**src/rtl/timer_ctrl_pkg.sv**
```systemverilog
// Shared types and constants for the timer mode controller: FSM state
// encoding, mode select values and the default counter width.
package timer_ctrl_pkg;

    localparam int W_DEFAULT = 8;

    localparam logic MODE_STOPWATCH = 1'b0;
    localparam logic MODE_COUNTDOWN = 1'b1;

    typedef enum logic [2:0] {
        ST_IDLE,
        ST_ARM,
        ST_RUN,
        ST_PAUSE,
        ST_DONE
    } state_e;

endpackage

```
**src/rtl/timer_mode_controller.sv**
```systemverilog
// Sequences an external up-counter for stopwatch/countdown timing: drives its
// reset/load/inc controls and reports running, done and a one-shot alarm.
module timer_mode_controller
    import timer_ctrl_pkg::*;
#(
    parameter int W      = W_DEFAULT,
    parameter int SW_MAX = 99
) (
    input  logic         clk,
    input  logic         reset_n,
    input  logic         tick,
    input  logic         start,
    input  logic         stop,
    input  logic         clear,
    input  logic         mode,
    input  logic [W-1:0] preset,
    input  logic [W-1:0] pc_value,
    output logic         pc_reset,
    output logic [W-1:0] pc_reset_val,
    output logic         pc_load,
    output logic [W-1:0] pc_load_val,
    output logic         pc_inc,
    output logic [W-1:0] time_value,
    output logic         running,
    output logic         done,
    output logic         alarm_pulse
);

    state_e state_q, state_d;
    logic   mode_q, mode_d;
    logic   pc_reset_q, pc_reset_d;
    logic   pc_load_q, pc_load_d;
    logic   alarm_q, alarm_d;
    logic   terminal;
    logic   sel_mode;

    // Until IDLE is left the live mode input governs previews; after that the
    // captured mode is authoritative so mid-run toggles are harmless.
    assign sel_mode = (state_q == ST_IDLE) ? mode : mode_q;

    assign terminal = (mode_q == MODE_STOPWATCH) ? (pc_value == W'(SW_MAX))
                                                 : (pc_value == '1);

    always_comb begin
        state_d    = state_q;
        mode_d     = mode_q;
        pc_reset_d = 1'b0;
        if (clear) begin
            state_d    = ST_IDLE;
            pc_reset_d = 1'b1;
        end else begin
            unique case (state_q)
                ST_IDLE: begin
                    if (start && !stop) begin
                        state_d = ST_ARM;
                        mode_d  = mode;
                    end
                end
                ST_ARM:   state_d = ST_RUN;
                ST_RUN: begin
                    if (stop)          state_d = ST_PAUSE;
                    else if (terminal) state_d = ST_DONE;
                end
                ST_PAUSE: if (start && !stop) state_d = ST_RUN;
                ST_DONE:  state_d = ST_DONE;
                default:  state_d = ST_IDLE;
            endcase
        end
        pc_load_d = (state_d == ST_ARM);
        alarm_d   = (state_d == ST_DONE) && (state_q != ST_DONE);
    end

    always_ff @(posedge clk or negedge reset_n) begin
        if (!reset_n) begin
            state_q    <= ST_IDLE;
            mode_q     <= MODE_STOPWATCH;
            pc_reset_q <= 1'b1;
            pc_load_q  <= 1'b0;
            alarm_q    <= 1'b0;
        end else begin
            state_q    <= state_d;
            mode_q     <= mode_d;
            pc_reset_q <= pc_reset_d;
            pc_load_q  <= pc_load_d;
            alarm_q    <= alarm_d;
        end
    end

    assign pc_reset     = pc_reset_q;
    assign pc_reset_val = '0;
    assign pc_load      = pc_load_q;
    // Counting up from ~preset to all-ones takes exactly preset increments.
    assign pc_load_val  = (sel_mode == MODE_COUNTDOWN) ? ~preset : '0;
    assign pc_inc       = (state_q == ST_RUN) && tick && !terminal && !stop && !clear;

    always_comb begin
        time_value = pc_value;
        if (sel_mode == MODE_COUNTDOWN) begin
            if (state_q == ST_IDLE || state_q == ST_ARM) time_value = preset;
            else                                         time_value = ~pc_value;
        end
    end

    assign running     = (state_q == ST_RUN);
    assign done        = (state_q == ST_DONE);
    assign alarm_pulse = alarm_q;

endmodule

```
**config.mk**
```make
export PLATFORM = ihp-sg13g2
export DESIGN_NAME = timer_mode_controller
export DESIGN_NICKNAME = d
export VERILOG_FILES = /design/src/rtl/timer_ctrl_pkg.sv /design/src/rtl/timer_mode_controller.sv
export SDC_FILE = /design/constraint.sdc
export NUM_CORES = 1
export LEC_CHECK = 0
export ABC_AREA = 1
export BUFFER_PORTS_ARGS = -buffer_cell sg13g2_buf_4
export CORE_AREA = 22 22 85 88
export CTS_CLUSTER_SIZE = 7
export DETAILED_ROUTE_END_ITERATION = 6
export DIE_AREA = 0 0 107 110
export MAX_ROUTING_LAYER = Metal4
export PLACE_DENSITY = 0.66
export SLEW_MARGIN = 25
export SYNTH_ARGS = -nofsm -noshare
export SYNTH_HDL_FRONTEND = slang
export SYNTH_SLANG_ARGS = --single-unit
```
**constraint.sdc**
```tcl
create_clock -name clk -period 1.25 [get_ports clk]
set_clock_uncertainty 0.15 [all_clocks]
set_input_delay 0.125 -clock clk [delete_from_list [all_inputs] [get_ports clk]]
set_output_delay 0.125 -clock clk [all_outputs]
set_load 0.02 [all_outputs]
```
-- After elaboration in Yosys (flattened, before gate mapping)
Index checks and enable logic that the tools add are counted.
- register bits after elaboration: 7
- bits of input ports: 23
- equality and inequality tests: 9
- mux-type cells: 12
- bitwise gates (word level): 3
- reduce and logical (&&, ||, !) cells: 12
- operator list (operator ; count):
    $mux W8 ; 3
    $not A8 Y8 ; 2
    $mux W3 ; 5
    $pmux W3 S5 ; 1
    $eq A8 B7 Y1 const B ; 1
    $eq A8 B8 Y1 const B ; 1
    $eq A3 B1 Y1 const B ; 2
    $eq A3 B2 Y1 const B ; 2
    $eq A3 B3 Y1 const B ; 2
    $logic_and A1 B1 Y1 ; 6
    $logic_not A1 Y1 ; 3
    $logic_not A3 Y1 ; 1
    $mux W1 ; 3
    $ne A3 B3 Y1 const B ; 1
    $reduce_and A3 Y1 ; 1
    $logic_or A1 B1 Y1 ; 1
    $not A1 Y1 ; 1

-- Longest topological paths before layout
- depth after elaboration: 8
- gate-level depth with buffers: 8
- gate-level depth less buffers: 7

-- Worst setup path before layout
Ideal clock, no wire load.
- kind: reg2out
- start: register state_q[2]
- end: output port time_value[5]
- arrival: 0.831 ns
- required time: 0.975 ns
- setup slack: 0.144 ns
- cell stages (with the launch flop): 7
- cell sequence: dfrbpq_1 -> nor2_2 -> nand2_2 -> nand2_1 -> nand2_2 -> buf_8 -> o21ai_1
- longest elaborated chain between the ends: 4
- elaborated cells on any way between the ends: 6
- classes of those cells: eq/ne (1); mux (3); reduce/logical (2)
- ends and longest elaborated chain (element ; line ; RTL):
    start, declared ; timer_mode_controller.sv:29 ; state_e state_q, state_d;
    start signal, assigned ; timer_mode_controller.sv:81 ; state_q <= state_d;
    $eq A3 B1 Y1 or $logic_not A3 Y1 (tied branches) ; timer_mode_controller.sv:99, timer_mode_controller.sv:39 ;
    $logic_or A1 B1 Y1 ; timer_mode_controller.sv:99 ; if (state_q == ST_IDLE || state_q == ST_ARM) time_value = preset;
    $mux W8 ; timer_mode_controller.sv:99 ;
    $mux W8 * ; timer_mode_controller.sv:98 ; if (sel_mode == MODE_COUNTDOWN) begin
    end, declared ; timer_mode_controller.sv:23 ; output logic [W-1:0] time_value,
Mark *: on every way between the ends. The rest lies on a longest branch, timed or not.

-- Final worst setup path
- start: register state_q[0]
- end: output port time_value[5]
The elaborated chain is that of the path after synthesis.

==> results.toml <==
[clocking]
cts_buffer_depth = 2
cts_made_buffers = 3
cts_num_sinks = 7
clk_pin_slew_ns = 0.04
tritoncts = "built"
cts_root_buffer = "buf_2"
clock_latency_ns = 0.15
htree_levels = 1

[routing]
drc = 0
avgViaCountPerCell = 4.91
vias = 810
ant_nets = 0
firstDrtPassIters = 4
totalWireLength_um = 3900
drtIter0Drc = 33
wl_per_cell_um = 23.7

[critical_path]
crit_fanout = 8
critical_path_arrival_ns = 1.01
cp_top_family = "buffers and inverters"
end_kind = "primary output"
setup.worst_path.start_class = "flop"
crit_type = "reg2out"
cpPeakStageDelay_ns = 0.22
worst-path-buf-inv = 4
cp_slowest_cell = "dfrbpq_1"
cpMostUsedCell = "nand2_2"
worstPathCellList = "inv_1 -> nand2_2 -> inv_2 -> nand2_2 -> nand2_2 -> buf_8 -> o21ai_1 -> buf_4"
worst_ep_required_time_ns = 0.98

[power]
seq_power_share = 0.400
intPower_uw = 576
finalPower_uw = 837
power.leakage_uw = 0.144
powerDensity_nw_per_um2 = 415
clockPowerShare = 0.115
p_switching_uw = 261
pwr-share-comb = 0.485
vdd_drop_max_uv = 4590
swShare = 0.311

[synthesis]
synth_commonest_cells = "nor2_1, nand2_1, inv_1"
yosysSeqAreaShare = 0.306
ys_warn_count = 1
netlist-cell-type-count = 16
netlist_instances = 105
synth_area_um2 = 1120
synth_top_area_frac = 0.306
dominantRegCellSynth = "dfrbpq_1"
syn_area_per_cell_um2 = 10.7
ys_seq_elements = 7
synth_area_leaders = "dfrbpq_1, nor2_1, nand2_1"
synth.most_common_cell = "nor2_1"
yosysTopAreaCell = "dfrbpq_1"

[final_layout]
final_cell_area_um2 = 2020
antenna-diode-count = 0
fill_cells = 245
regArea_um2 = 348
fin_util = 0.499
nNetsFinal = 189
layout-drive-gt1-share = 0.448
synthToLayoutAreaGrowth_pct = 80.2
multi_input_area_um2 = 675

[global_routing]
grt_usage = 0.0642
grt.overflow.total = 0
grt_pass1_vias = 817
grt_max_degree = 9
grt_antenna_before_repair = 0
grt_first_pass_wirelength_um = 5640

[timing]
whs_ns = 0.0347
slew_violations = 0
fin_tns_setup_ns = -0.106
worstMarginPinSlew_ns = 0.159
setup_ws_ns = -0.0312
setup_viol = 6
drv_fanout = 0
max_slew_margin = 0.937
fmax_mhz = 781
period_share = 1.02
rsz0062_at_grt = "yes"
fin_crit_ns = 1.28
hold_viol = 0

[place]
place_congestion = 0.604
postPlaceCellArea_um2 = 1760
io_buffer_count = 44
hpwlAfterDp_um = 3140

[floorplanning]
nWellTaps = 0
die-height_um = 110
start_util = 0.277
ios = 53
core.rowCount = 17
fp.dieArea_um2 = 11800
die_x_um = 107
core-area_um2 = 4040

[worst_hold_path]
hold_class = "in2async"

[run_status]
status = "finished, violations left"
violations = "negative setup slack"

[flow_run]
drv_cap = 0
==> state kept, by name, indices dropped and copies added (netlist names) <==
name / count
alarm_pulse: 1
mode_q: 1
pc_load: 1
pc_reset: 1
state_q: 3
==> routing by layer <==
metal | track usage | routed length (um)
Metal5 | - | 0
Metal4 | 0 | 99
Metal3 | 0.0538 | 1210
Metal2 | 0.142 | 2590
==> worst reg2reg max path, stage by stage, from the launching register on <==
cell	delay, ns
dfrbpq_1	0.21
inv_1	0.08
nand2_2	0.07
inv_2	0.04
buf_1	0.06
buf_1	0.06
buf_1	0.06
and3_2	0.15
nand2_2	0.05
o21ai_1	0.03
==> path summary, 6_finish.rpt <==
kind	startpoint	slack [ns]	cells after the start	endpoint
setup / recovery	state_q[0]$_DFF_PN0_	-0.03	8	time_value[5]
hold / removal	reset_n	0.03	1	mode_q$_DFFE_PN0P_
setup reg to reg	state_q[0]$_DFF_PN0_	0.15	9	mode_q$_DFFE_PN0P_
hold reg to reg	mode_q$_DFFE_PN0P_	0.18	2	mode_q$_DFFE_PN0P_
max in group asynchronous	reset_n	0.89	1	alarm_pulse$_DFF_PN0_
min in group clk	stop	0.04	4	alarm_pulse$_DFF_PN0_
==> layout make-up <==
| cell class | count | share of cell area |
|---|---|---|
| tie cells | 8 | 0.0288 |
| clock buffers | 3 | 0.0135 |
| repair buffers | 59 | 0.414 |
| inverters | 12 | 0.0342 |
| flip-flops and latches | 7 | 0.173 |
| clock inverters | 1 | 0.00270 |
| multi-input cells | 75 | 0.335 |
==> cell usage in the layout, fill, tap and decap left out <==
| cell | count |
|---|---|
| nand2_2 | 6 |
| nand2_1 | 16 |
| tielo | 8 |
| a21o_1 | 1 |
| dfrbpq_1 | 4 |
| buf_2 | 4 |
| dlygate4sd3_1 | 2 |
| dfrbpq_2 | 3 |
| nor3_1 | 3 |
| buf_4 | 42 |
| inv_2 | 2 |
| nand3_1 | 3 |
| inv_1 | 11 |
| nor3_2 | 1 |
| buf_1 | 9 |
| nor2_2 | 6 |
| o21ai_1 | 9 |
| nor2_1 | 19 |
| and3_2 | 1 |
| buf_8 | 5 |
| a21oi_2 | 4 |
| a21oi_1 | 6 |
==> per-stage QoR <==
stage,instances,setup slack (ns)
6_report,165,-0.0312
5_1_grt,165,-0.112
4_1_cts,165,-0.0331
3_5_place_dp,151,0.0800
3_3_place_gp,151,0.103
2_1_floorplan,112,0.144
==> power groups by stage <==
stage,logic [uW],registers (uW),clock network [uW]
after floorplan,165,332,0
after global placement,322,334,0
after detailed placement,327,335,0
after CTS,375,333,99.7
after global routing,435,335,111
final,406,335,96.3
==> logic make-up (layout without fill, tap and decap cells) <==
family	count (synthesis)	in the layout	synth area share
other cells	1	8	0.00648
compound gates	20	20	0.165
flops	7	7	0.306
simple gates	55	55	0.382
buf+inv	22	75	0.139
==> what timing repair did <==
item | 4_1_cts | 5_1_grt
endpoints found under the hold margin | 2 | 0
setup buffers | 8 | 3
pin swaps | 4 | 4
hold buffers | 2 | 0
resized for setup | 15 | 14
setup endpoints to repair | 9 | 19
No activity file was read; power rests on OpenSTA's default activity.
